[config.mk]
export PLATFORM = ihp-sg13g2
export DESIGN_NAME = apb_slave_regfile
export DESIGN_NICKNAME = d
export VERILOG_FILES = /design/src/rtl/apb_slave_regfile.sv
export SDC_FILE = /design/constraint.sdc
export NUM_CORES = 1
export LEC_CHECK = 0
export ABC_CLOCK_PERIOD_IN_PS = 1600
export BUFFER_PORTS_ARGS = -buffer_cell sg13g2_buf_2
export CAP_MARGIN = 20
export CORE_UTILIZATION = 30
export CTS_BUF_LIST = sg13g2_buf_8
export CTS_CLUSTER_DIAMETER = 120
export DETAILED_ROUTE_END_ITERATION = 8
export PLACE_DENSITY = 0.42
export SLEW_MARGIN = 0
export SYNTH_ARGS = -nofsm -noshare
export SYNTH_HDL_FRONTEND = slang
export SYNTH_SLANG_ARGS = --single-unit
[constraint.sdc]
create_clock -name PCLK -period 1.6 [get_ports PCLK]
set_input_delay 0.24 -clock PCLK [delete_from_list [all_inputs] [get_ports PCLK]]
set_output_delay 0.24 -clock PCLK [all_outputs]
set_load 0.01 [all_outputs]
[src/rtl/apb_slave_regfile.sv]
// APB4 completer register bank: ID register at index 0, byte-strobe writable
// registers above it, programmable wait states and error responses.
module apb_slave_regfile #(
    parameter logic [31:0] BASE_ADDR   = 32'h0000_0000,
    parameter int          NUM_REGS    = 16,
    parameter int          WAIT_STATES = 0,
    parameter logic [31:0] ID_VALUE    = 32'hA9B0_0001
) (
    input  logic        PCLK,
    input  logic        PRESETn,
    input  logic        PSEL,
    input  logic        PENABLE,
    input  logic        PWRITE,
    input  logic [31:0] PADDR,
    input  logic [31:0] PWDATA,
    input  logic [3:0]  PSTRB,
    input  logic [2:0]  PROT,
    output logic [31:0] PRDATA,
    output logic        PREADY,
    output logic        PSLVERR
);

    localparam int          IW   = $clog2(NUM_REGS);
    localparam logic [31:0] SPAN = 32'(NUM_REGS * 4);

    typedef enum logic {IDLE, ACCESS} state_t;

    state_t        state;
    logic [3:0]    cnt;
    logic          wr_q;
    logic          err_q;
    logic [IW-1:0] idx_q;
    logic [31:0]   wdata_q;
    logic [3:0]    strb_q;
    logic [31:0]   regs [NUM_REGS];

    logic [31:0]   off;
    logic [IW-1:0] idx;
    logic          setup_err;
    logic          done;
    logic [31:0]   rdval;
    logic          unused_prot;

    assign off         = PADDR - BASE_ADDR;
    assign idx         = off[IW+1:2];
    assign unused_prot = ^PROT[2:1];

    // Error is decided once at setup from the live bus, then held
    always_comb begin
        setup_err = 1'b0;
        if (off[1:0] != 2'b00)
            setup_err = 1'b1;
        if ((PADDR < BASE_ADDR) || (off >= SPAN))
            setup_err = 1'b1;
        if (PWRITE && ((idx == '0) || !PROT[0]))
            setup_err = 1'b1;
    end

    assign done  = (state == ACCESS) && PSEL && (cnt == 4'd0);
    assign rdval = (idx_q == '0) ? ID_VALUE : regs[idx_q];

    assign PREADY  = done;
    assign PSLVERR = done && err_q;
    assign PRDATA  = (done && !wr_q && !err_q) ? rdval : 32'h0;

    always_ff @(posedge PCLK or negedge PRESETn) begin
        if (!PRESETn) begin
            state   <= IDLE;
            cnt     <= 4'd0;
            wr_q    <= 1'b0;
            err_q   <= 1'b0;
            idx_q   <= '0;
            wdata_q <= 32'h0;
            strb_q  <= 4'h0;
            for (int i = 0; i < NUM_REGS; i++)
                regs[i] <= 32'h0;
        end else begin
            case (state)
                IDLE: begin
                    if (PSEL && !PENABLE) begin
                        wr_q    <= PWRITE;
                        err_q   <= setup_err;
                        idx_q   <= idx;
                        wdata_q <= PWDATA;
                        strb_q  <= PSTRB;
                        cnt     <= 4'(WAIT_STATES);
                        state   <= ACCESS;
                    end
                end
                ACCESS: begin
                    if (!PSEL) begin
                        state <= IDLE;
                    end else if (cnt != 4'd0) begin
                        cnt <= cnt - 4'd1;
                    end else begin
                        state <= IDLE;
                        if (wr_q && !err_q) begin
                            for (int b = 0; b < 4; b++)
                                if (strb_q[b])
                                    regs[idx_q][8*b +: 8] <= wdata_q[8*b +: 8];
                        end
                    end
                end
            endcase
        end
    end

endmodule

-- Word-level counts from Yosys, hierarchy flattened
Index checks and enable logic that the tools add are counted.
- reduce and logical (&&, ||, !) cells: 22
- add/subtract/negate cells: 1
- multiplexer cells: 44
- order comparisons: 3
- equality and inequality tests: 3
- bitwise operators: 3
- operators by type and width (operator ; count):
    two-way mux 512 bit ; 16
    bitwise mux 512 bit ; 4
    demux 32 bit (select 4 bit) ; 4
    two-way mux 32 bit ; 5
    binary-select mux 32 bit (select 4 bit) ; 1
    greater-or-equal comparator 32 x 7 -> 1 bit (second input constant) ; 1
    two-way mux 24 bit ; 1
    two-way mux 16 bit ; 1
    logical NOT 4 bit ; 3
    two-way mux 4 bit ; 3
    logical AND 1 bit ; 9
    two-way mux 8 bit ; 1
    case mux 4 bit (2 select lines) ; 1
    two-way mux 1 bit ; 6
    greater-or-equal comparator 5 bit (second input constant) ; 1
    less-than comparator 5 x 1 -> 1 bit (second input constant) ; 1
    NOT 4 -> 5 bit ; 1
    logical NOT 1 bit ; 4
    != test 2 bit (second input constant) ; 2
    AND reduction 4 bit ; 1
    nonzero test 4 bit ; 1
    subtractor 4 x 1 -> 4 bit (second input constant) ; 1
    AND reduction 3 bit ; 1
    != test 2 x 1 -> 1 bit (second input constant) ; 1
    other kinds (5) ; 6
- input bits: 76
- bits in registers: 559

-- Depth between registers and ports, before layout
Gate-level depths: netlist of the first run.
- word-level depth: 25
- mapped depth: 9
- gate-level depth less buffers: 4

-- Worst setup path before layout of the first run
No wires, ideal clock.
- path kind: flip-flop to output port
- from: register cnt[2]
- to: output port PRDATA[10]
- stages on the path, launching flop included: 10
- setup slack: 0.215 ns
- arrival time: 1.145 ns
- cell sequence: dfrbpq_1 > buf_8 > or3_1 > buf_8 > or3_1 > buf_4 > nand3b_1 > buf_4 > buf_8 > o21ai_1
- longest elaborated chain between the ends: 5
- ends and longest elaborated chain (element ; line ; text):
    from (decl) ; 29 ; logic [3:0] cnt;
    from (signal assigned) ; 86 ; cnt <= 4'(WAIT_STATES);
    from (signal assigned) ; 94 ; cnt <= cnt - 4'd1;
    logical NOT 4 bit ; 59 ; assign done = (state == ACCESS) && PSEL && (cnt == 4'd0);
    logical AND 1 bit ; 59 ;
    logical AND 1 bit (2 in series) ; 64 ; assign PRDATA = (done && !wr_q && !err_q) ? rdval : 32'h0;
    two-way mux 32 bit ; 64 ;
    to (decl) ; 18 ; output logic [31:0] PRDATA,
No other way between the ends.

-- Worst setup path in the final report of the first run
- from: register idx_q[1]
- to: output port PRDATA[26]
- longest elaborated chain between the ends: 6
- elaborated cells between the ends (all ways): 7
- classes of those cells: mux (5); bitwise (1); reduce/logical (1)
- ends and longest elaborated chain (element ; line ; text):
    from (decl) ; 32 ; logic [IW-1:0] idx_q;
    from (signal assigned) ; 83 ; idx_q <= idx;
    NOT 4 -> 5 bit (not written as such) ; 60 ; assign rdval = (idx_q == '0) ? ID_VALUE : regs[idx_q];
    binary-select mux 32 bit (select 4 bit) ; 60 ;
    two-way mux 32 bit (not written as such) (2 in series) ; 60 ;
    two-way mux 32 bit (*) ; 60 ;
    two-way mux 32 bit (*) ; 64 ;
Mark *: on every way between the ends. The rest lies on a longest branch, timed or not. The select of a mux whose other input is x is not followed.

==> results of run 1 <==
==> cells by family after synthesis <==
group / count (synthesis) / synth area share [%]
AOI/OAI and AO/OA: 100 / 2.12
DFF: 551 / 57.4
and+or+nand+nor: 192 / 3.66
buffers and inverters: 217 / 4.99
muxes: 698 / 31.8
==> synthesized netlist by cell type <==
cell type  count  share of area [%]
a21oi_1       32               0.62
and2_1         1              0.019
or4_1          2              0.062
a21o_1         6               0.16
or2_1          1              0.019
o21ai_1       45               0.87
nand3b_1       7               0.19
nor4_1         9               0.21
nand2b_1      12               0.23
nor2_1        16               0.25
nor2b_1       34               0.66
nand2_1       86                1.3
buf_2         43               0.83
buf_4         65                2.0
nand4_1        1              0.023
nor4_2         1              0.046
inv_2          1              0.015
buf_1         89                1.4
buf_8         14               0.70
mux4_1       115                9.3
and3_1         1              0.027
nor3_1         5              0.096
inv_1          5              0.058
dfrbpq_1     551                 57
nand3_1        1              0.019
and4_1         4               0.12
a22oi_1        7               0.16
a221oi_1      10               0.31
mux2_1       583                 22
or3_1          2              0.054
nor3_2         9               0.31
==> worst max-delay path, stage by stage (launching register included) <==
cell	delay, ns
dfrbpq_2	0.22
buf_2	0.13
buf_8	0.11
buf_8	0.11
buf_4	0.12
mux4_1	0.23
mux2_1	0.12
nand2_1	0.05
o21ai_1	0.09
buf_2	0.11
==> worst min path at each step <==
stage / from / endpoint / cells after the start
2_1_floorplan: regs[436] / regs[436] / 1
3_3_place_gp: regs[472] / regs[472] / 1
3_5_place_dp: regs[471] / regs[471] / 1
4_1_cts: PADDR[3] / idx_q[1] / 2
5_1_grt: PROT[0] / err_q / 4
6_report: PROT[0] / err_q / 4
==> state kept, by name, indices dropped and copies added (netlist names) <==
signal,flops
cnt,4
err_q,1
idx_q,4
regs,504
state,1
strb_q,4
wdata_q,32
wr_q,1
==> power by group through the flow <==
stage          logic [mW]  clock network [mW]  registers (mW)
6_report             3.36                8.03            19.0
3_5_place_dp         3.14                   0            19.2
2_1_floorplan        2.11                   0            19.0
5_1_grt              3.58                8.70            19.0
3_3_place_gp         3.13                   0            19.2
4_1_cts              3.32                8.18            19.0
==> per-layer routing <==
| layer | up-vias | global-route usage (%) | wire, µm |
|---|---|---|---|
| Metal1 | 7815 | - | - |
| Metal2 | 7223 | 15.2 | 49200 |
| Metal3 | 65 | 12.4 | 48600 |
| Metal4 | 0 | 0 | 482 |
| Metal5 | - | 0 | 0 |
==> area by class of cell <==
class	count	area, µm²
multi-input cells	990	17800
repair buffers	551	7390
inverters	6	34.5
flip-flops and latches	551	27000
clock buffers	97	2290
fillers	9373	101000
clock inverters	1	5.44
==> stage by stage <==
step	setup WS (ns)	instances
floorplan	0.215	1758
global placement	-0.132	2041
detailed placement	-0.130	2041
CTS	-0.435	2189
global route	-0.505	2196
finish	-0.307	2196
==> repair_timing <==
action,in CTS,in global routing
pin swaps,25,9
setup endpoints to repair,32,370
hold buffers,39,2
setup buffers,12,7
endpoints found under the hold margin,40,2
resized for setup,75,28
==> results.md, run 1 <==
- Violated checks: max-fanout violations, negative setup slack
- Switching share of power: 17.0%
- Max Clk Rate: 524 MHz
- Drt via density: 6.88
- Status: finished with violations
- FF+latch count, synth: 551
- Worst hold path class: in2reg
- Iteration count of the initial detailed-routing pass: 4
- Initial core utilization: 30.2%
- R2R Path Start: cnt[1]
- Hpwl dp: 68700 µm
- Max Slew Vio Count: 0
- Floorplan row count: 104
- Drt wl/cell: 44.7 µm
- Fin. Hold Viols: 0
- Post-layout util: 35.0%
- Cell area after layout: 0.0545 mm²
- Worst IR Drop VDD: 16.1 mV
- Yosys warns: 1
- Clk_skew: 0.00757 ns
- H-tree depth: 4
- CP arrival: 1.67 ns
- Worst-path fanout max: 8
- Req. time, crit path: 1.36 ns
- P&R area growth vs syn: 15.9%
- Later-pin clock latency in the skew report: 0.38 ns
- Slew @ Worst Pin: 0.307 ns
- Power share of the clock group: 26.5%
- Leak: 6730 nW
- DRC: 0
- Largest net degree at the start of global routing: 17
- Period utilisation layout: 119%
- Layout Nets: 2262
- Tmin final: 1.91 ns
- Post-Synthesis Cells: 1758
- Design Power: 30.4 mW
- Total track usage: 6.85%
- Max-Cap Viols: 0
- Worst setup EP type: output pin
- Most frequent cells in the layout: mux2_1 (583), dfrbpq_1 (548), buf_8 (214), buf_1 (179), buf_2 (172)
- Placer Congestion: 0.518
- Comb power frac: 11.1%
- Most common cell after layout, fill and taps aside: mux2_1
- Max-fanout violation count: 1
- Proportion of layout cells with a drive suffix above 1: 21.2%
- Reg clk slew, reported paths: 0.03 ns
- Reg2Reg Depth: 10
- Final setup vio count: 32
- GRT overflow: 0
- Max transition margin: 87.8%
- Vias post-DR: 15.1k
- Final WL: 98200 µm
- Mean Syn Cell Area: 26.7 µm²
- Die W: 431 µm
- Clk sinks: 551
- Tapcells: 0
- Die height: 431 µm
- Setup ws final: -0.307 ns
- Crit Path Class: reg2out
- Switch Pwr: 5.18 mW
- Syn Nets: 1834
- TritonCTS clock tree: built
- Crit path from: idx_q[1]
- Critical Path End: PRDATA[26]
- Setup TNS: -7.10 ns
- Cell Area, Placed: 0.0506 mm²
- Starting DRT DRC Count: 455
- Die ar.: 0.186 mm²
- Crit start category: flop
- Yosys cell types: 31
- I/O pin cnt: 110
- Num CTS Buffers: 86
- Pint: 25.2 mW
- Proportion of power drawn by flip-flops and latches: 62.5%
- Ant diodes: 0
- Final hold slack: 0.121 ns
- CTS Root Cell: buf_8
- Reg2Reg Capture Point: regs[188]
- Vias in the first global route: 17.4k
- Core ar.: 0.155 mm²
- Netlist Area Pre-Place: 0.0470 mm²
- Initial antenna violation count: 0
- Unrepaired setup endpoints after global routing: true
- PD cells: 557 mW/mm²
- R2r setup slk: 0.10 ns
- Clock Tree Buf Depth: 3
- First-pass GRT wire length: 142000 µm
- Port Buffers: 107
- Post-synthesis sequential area ratio: 57.4%
- Final ANT Viol Nets: 0
Note: power is estimated with default switching activity, not from simulation.
==> run 2: changes to the inputs <==
CAP_MARGIN = 25   (was 20)
CORE_UTILIZATION = 45   (was 30)
PLACE_DENSITY = 0.6   (was 0.42)
==> results.md, run 2 (synthesis gave the netlist of run 1 again) <==
- Global route hottest layer: Metal2 (unchanged)
- Status: finished with violations (unchanged)
- PD cells: 560 mW/mm² (was 557 mW/mm²)
- Vias post-DR: 15.3k (was 15.1k)
- Initial core utilization: 45.4% (was 30.2%)
- Max transition margin: 87.5% (was 87.8%)
- Final setup vio count: 32 (unchanged)
- Num CTS Buffers: 86 (unchanged)
- Cell breakdown of the critical path: or3_1, or3_1, nand3b_1, buf_4, buf_16, buf_16, o21ai_1, buf_2 (was buf_2, buf_8, buf_8, buf_4, mux4_1, mux2_1, nand2_1, o21ai_1, buf_2)
- CP arrival: 1.56 ns (was 1.67 ns)
- Post-layout util: 52.0% (was 35.0%)
- Clock Tree Buf Depth: 3 (unchanged)
- Core ar.: 0.104 mm² (was 0.155 mm²)
- Port Buffers: 107 (unchanged)
- Die height: 358 µm (was 431 µm)
- Max Slew Vio Count: 0 (unchanged)
- Largest registers: regs x504, wdata_q x32 (unchanged)
- Violated checks: max-fanout violations, negative setup slack (unchanged)
- Fillers: 5277 (was 9373)
- Tmin final: 1.80 ns (was 1.91 ns)
- Floorplan row count: 85 (was 104)
- Crit Path Class: reg2out (unchanged)
- Most flop-heavy register: regs (unchanged)
- Placer Congestion: 0.554 (was 0.518)
- H-tree depth: 4 (unchanged)
- Unrepaired setup endpoints after global routing: true (unchanged)
- Metal3 Use GR: 15.5% (was 12.4%)
- Initial antenna violation count: 0 (unchanged)
- Most frequent cells in the layout: mux2_1 (583), dfrbpq_1 (545), buf_1 (216), buf_8 (186), buf_2 (151) (was mux2_1 (583), dfrbpq_1 (548), buf_8 (214), buf_1 (179), buf_2 (172))
- Later-pin clock latency in the skew report: 0.39 ns (was 0.38 ns)
- Total track usage: 8.93% (was 6.85%)
- Max reg flops: 504 (unchanged)
- Die W: 358 µm (was 431 µm)
- R2R Path Start: idx_q[2] (was cnt[1])
- Drt wl/cell: 40.1 µm (was 44.7 µm)
- Global-route Metal2 utilization: 20.5% (was 15.2%)
- Req. time, crit path: 1.36 ns (about the same)
- Ant diodes: 0 (unchanged)
- Reg2Reg Capture Point: regs[285] (was regs[188])
- WHS Endpoint: wdata_q[14] (was err_q)
- I/O pin cnt: 110 (unchanged)
- Max-Cap Viols: 0 (unchanged)
- # placed instances: 2036 (was 2041)
- Multi-input gate area: 0.0178 mm² (about the same)
- Vias in the first global route: 17.1k (was 17.4k)
- DRC: 0 (unchanged)
- R2r setup slk: 0.10 ns (about the same)
- Hold path start: PWDATA[14] (was PROT[0])
- Worst hold path class: in2reg (unchanged)
- Crit start category: flop (unchanged)
- Leak: 3530 nW (was 6730 nW)
- CTS Root Cell: buf_8 (unchanged)
- Reg clk slew, reported paths: 0.03 ns (about the same)
- CP max-delay cell: dfrbpq_1 (was mux4_1)
- GRT overflow: 0 (unchanged)
- Layout Nets: 2255 (was 2262)
- Period utilisation layout: 112% (was 119%)
- GR Metal4 Demand/Resource: 0.0428% (was 0%)
- Design Power: 30.2 mW (was 30.4 mW)
- Worst IR Drop VDD: 7.51 mV (was 16.1 mV)
- Fin. Hold Viols: 0 (unchanged)
- Fin cells: 2189 (was 2196)
- Largest net degree at the start of global routing: 17 (unchanged)
- Max stage delay on crit path: 0.18 ns (was 0.23 ns)
- P&R area growth vs syn: 14.6% (was 15.9%)
- Iteration count of the initial detailed-routing pass: 5 (was 4)
- Proportion of layout cells with a drive suffix above 1: 20.0% (was 21.2%)
- Setup ws final: -0.197 ns (was -0.307 ns)
- Most common cell after layout, fill and taps aside: mux2_1 (unchanged)
- Tapcells: 0 (unchanged)
- Die ar.: 0.128 mm² (was 0.186 mm²)
- Worst-path fanout max: 8 (unchanged)
- Slew @ Worst Pin: 0.313 ns (was 0.307 ns)
- Post-Place Setup Slack: -0.0747 ns (was -0.130 ns)
- Hpwl dp: 62200 µm (was 68700 µm)
- Final WL: 87700 µm (was 98200 µm)
- Final ANT Viol Nets: 0 (unchanged)
- TritonCTS clock tree: built (unchanged)
- Max-fanout violation count: 1 (unchanged)
- Clk sinks: 551 (unchanged)
- Hold depth: 2 (was 4)
- Drt via density: 6.99 (was 6.88)
- Clk_skew: 0.0125 ns (was 0.00757 ns)
- FF+latch area: 0.0270 mm² (about the same)
- Final hold slack: 0.0530 ns (was 0.121 ns)
- Worst setup EP type: output pin (unchanged)
- Starting DRT DRC Count: 637 (was 455)
- Max Clk Rate: 557 MHz (was 524 MHz)
- First-pass GRT wire length: 132000 µm (was 142000 µm)
- Reg2Reg Depth: 7 (was 10)
run 2: report_power, final:
group | switching [mW] | total [mW] | internal, mW
logic | 1.38 | 3.26 | 1.87
registers | 0.157 | 19.0 | 18.8
clock network | 3.50 | 7.96 | 4.46
run 2: critical path: cells and delay by family (launching register included):
kind,cells,cell delay [ns]
AND/OR/NAND/NOR,3,0.45
buffers and inverters,4,0.39
flip-flops,1,0.18
AO/OA/AOI/OAI,1,0.13
run 2: worst max-delay path by stage:
stage	cells past startpoint	from	slack (ns)	endpoint
final	8	cnt[2]	-0.20	PRDATA[10]
after global routing	8	cnt[3]	-0.40	PRDATA[10]
after CTS	8	cnt[1]	-0.28	PRDATA[10]
after detailed placement	6	idx_q[2]	-0.07	PRDATA[0]
after global placement	6	idx_q[2]	-0.05	PRDATA[0]
after floorplan	9	cnt[2]	0.22	PRDATA[10]
run 2: what timing repair did:
action / CTS / global route
setup buffers: 13 / 10
hold buffers: 15 / 19
endpoints found under the setup margin: 32 / 316
hold endpoints to repair: 15 / 20
pin swaps: 36 / 7
gates resized for setup: 83 / 22
run 2: through the flow:
step                      instance area [µm²]  setup TNS [ns]
after floorplan                         47000               0
after global placement                  50100          -0.122
final                                   53900           -5.00
after detailed placement                50100          -0.230
after global routing                    53900          -11.28
after CTS                               53400           -7.26
run 2: cell type report:
type | count | area share, %
Sequential cell | 551 | 50.1
Multi-Input combinational cell | 990 | 33.0
Timing Repair Buffer | 544 | 12.6
Clock buffer | 97 | 4.24
Inverter | 6 | 0.0640
Clock inverter | 1 | 0.0101
run 2: routing by layer:
layer | vias to the layer above | wire length (µm)
Metal3 | 133 | 42500
Metal4 | 0 | 1090
Metal1 | 7794 | -
Metal2 | 7365 | 44200
Metal5 | - | 0
==> run 3: changes to the inputs <==
REMOVE_ABC_BUFFERS = 1   (was unset)
==> results.md, run 3 (synthesis gave the netlist of run 1 again) <==
- H-tree depth: 4 (unchanged)
- Hpwl dp: 62200 µm (about the same)
- I/O pin cnt: 110 (unchanged)
- GRT overflow: 0 (unchanged)
- Clk_skew: 0.0161 ns (was 0.0125 ns)
- Cell breakdown of the critical path: buf_8, buf_8, buf_4, mux4_1, nor2b_1, a21oi_1, o21ai_1, buf_2 (was or3_1, or3_1, nand3b_1, buf_4, buf_16, buf_16, o21ai_1, buf_2)
- FF+latch area: 0.0270 mm² (about the same)
- Final WL: 88400 µm (was 87700 µm)
- Reg clk slew, reported paths: 0.03 ns (about the same)
- Proportion of layout cells with a drive suffix above 1: 20.4% (was 20.0%)
- Fillers: 5232 (was 5277)
- R2r setup slk: 0.08 ns (was 0.10 ns)
- Reg2Reg Capture Point: regs[249] (was regs[285])
- WHS Endpoint: wdata_q[5] (was wdata_q[14])
- Core ar.: 0.104 mm² (unchanged)
- PD cells: 559 mW/mm² (was 560 mW/mm²)
- Multi-input gate area: 0.0178 mm² (about the same)
- Drt wl/cell: 40.2 µm (was 40.1 µm)
- Largest registers: regs x504, wdata_q x32 (unchanged)
- Max reg flops: 504 (unchanged)
- Max Clk Rate: 549 MHz (was 557 MHz)
- Period utilisation layout: 114% (was 112%)
- Worst IR Drop VDD: 12.2 mV (was 7.51 mV)
- Vias in the first global route: 17.3k (was 17.1k)
- Hold path start: PWDATA[5] (was PWDATA[14])
- Floorplan row count: 85 (unchanged)
- First-pass GRT wire length: 133000 µm (was 132000 µm)
- Clock Tree Buf Depth: 3 (unchanged)
- Crit Path Class: reg2out (unchanged)
- Most frequent cells in the layout: mux2_1 (582), dfrbpq_1 (547), buf_1 (207), buf_8 (199), buf_2 (165) (was mux2_1 (583), dfrbpq_1 (545), buf_1 (216), buf_8 (186), buf_2 (151))
- TritonCTS clock tree: built (unchanged)
- Violated checks: max-fanout violations, negative setup slack (unchanged)
- P&R area growth vs syn: 15.1% (was 14.6%)
- Tapcells: 0 (unchanged)
- Worst hold path class: in2reg (unchanged)
- Slew @ Worst Pin: 0.294 ns (was 0.313 ns)
- Total track usage: 9.04% (was 8.93%)
- Final ANT Viol Nets: 0 (unchanged)
- Vias post-DR: 15.2k (was 15.3k)
- WL Metal4: 523 µm (was 1090 µm)
- Max-fanout violation count: 1 (unchanged)
- Hold depth: 2 (unchanged)
- CP arrival: 1.58 ns (was 1.56 ns)
- Final setup vio count: 32 (unchanged)
- CTS Root Cell: buf_8 (unchanged)
- Max Slew Vio Count: 0 (unchanged)
- Port Buffers: 107 (unchanged)
- Crit start category: flop (unchanged)
- Layout Nets: 2264 (was 2255)
- Starting DRT DRC Count: 613 (was 637)
- Metal3 Wirelength: 43600 µm (was 42500 µm)
- DRC: 0 (unchanged)
- Req. time, crit path: 1.36 ns (about the same)
- Initial core utilization: 45.4% (unchanged)
- Iteration count of the initial detailed-routing pass: 5 (unchanged)
- Max-Cap Viols: 0 (unchanged)
- CP max-delay cell: dfrbpq_2 (was dfrbpq_1)
- Max stage delay on crit path: 0.25 ns (was 0.18 ns)
- Later-pin clock latency in the skew report: 0.39 ns (about the same)
- Unrepaired setup endpoints after global routing: true (unchanged)
- Die ar.: 0.128 mm² (unchanged)
- Largest net degree at the start of global routing: 17 (unchanged)
- Most common cell after layout, fill and taps aside: mux2_1 (unchanged)
- Post-layout util: 52.2% (was 52.0%)
- Placer Congestion: 0.546 (was 0.554)
- Reg2Reg Depth: 8 (was 7)
- Ant diodes: 0 (unchanged)
- Num CTS Buffers: 86 (unchanged)
- Clk sinks: 551 (unchanged)
- Status: finished with violations (unchanged)
- Worst setup EP type: output pin (unchanged)
- Most flop-heavy register: regs (unchanged)
- Max transition margin: 88.3% (was 87.5%)
- Drt via density: 6.93 (was 6.99)
- Worst-path fanout max: 8 (unchanged)
- Tmin final: 1.82 ns (was 1.80 ns)
- Design Power: 30.2 mW (about the same)
- Die W: 358 µm (unchanged)
- Die height: 358 µm (unchanged)
- CP most frequent cell: buf_8
- R2R Path Start: idx_q[2] (unchanged)
- Setup ws final: -0.222 ns (was -0.197 ns)
- Metal2 wire length: 44400 µm (was 44200 µm)
- Leak: 3530 nW (about the same)
- Fin. Hold Viols: 0 (unchanged)
- Initial antenna violation count: 0 (unchanged)
run 3: changes by cell type in the layout (fill, tap and decap cells not counted), sizes merged:
| cell | change |
|---|---|
| dlygate4sd3 | -3 |
| buf | +12 |
run 3: timing repair:
action,in CTS,in global routing
setup buffers,18,14
setup endpoints to repair,64,304
gates resized for setup,78,23
pin swaps,30,13
hold buffers,27,4
endpoints found under the hold margin,27,4
run 3: stage by stage:
step / setup TNS [ns] / hold slack, ns / cell area [µm²] / instances / setup WS, ns
2_1_floorplan: -1688.03 / 0.297 / 44700 / 1547 / -3.55
3_3_place_gp: -0.273 / 0.306 / 50200 / 2036 / -0.0386
3_5_place_dp: -1.22 / 0.309 / 50300 / 2038 / -0.0528
4_1_cts: -8.33 / 0.00175 / 53800 / 2181 / -0.315
5_1_grt: -11.17 / 0.00424 / 54100 / 2198 / -0.393
6_report: -5.38 / 0.0601 / 54100 / 2198 / -0.222
run 3: worst max-delay path: cells and delay by family (launching register included):
| family | cells | cell delay [ns] |
|---|---|---|
| AOI/OAI and AO/OA | 2 | 0.19 |
| buffers and inverters | 4 | 0.45 |
| and+or+nand+nor | 1 | 0.08 |
| DFF | 1 | 0.25 |
| muxes | 1 | 0.23 |
run 3: layer usage:
layer	part of all wire, %	GRT usage [%]
Metal5	0.0057	0
Metal4	0.59	0
Metal3	49	16.4
Metal2	50	19.9
run 3: power breakdown:
group	internal, mW	switching [mW]
sequential	18.8	0.139
clock	4.45	3.49
combinational	1.92	1.42
total	25.2	5.05
run 3: area by class of cell:
cell class / instances / area share (%)
Timing Repair Buffer: 553 / 13.0
Multi-Input combinational cell: 990 / 32.8
Clock buffer: 97 / 4.23
Clock inverter: 1 / 0.0101
Sequential cell: 551 / 49.9
Inverter: 6 / 0.0637
run 3: how the worst max path moves through the flow:
stage | to | startpoint | slack [ns] | depth (start not counted)
after floorplan | regs[160] | idx_q[1] | -3.55 | 4
after global placement | PRDATA[25] | PSEL | -0.04 | 9
after detailed placement | regs[400] | idx_q[1] | -0.05 | 7
after CTS | PRDATA[7] | cnt[3] | -0.32 | 7
after global routing | PRDATA[7] | cnt[3] | -0.39 | 7
final | PRDATA[11] | idx_q[1] | -0.22 | 8
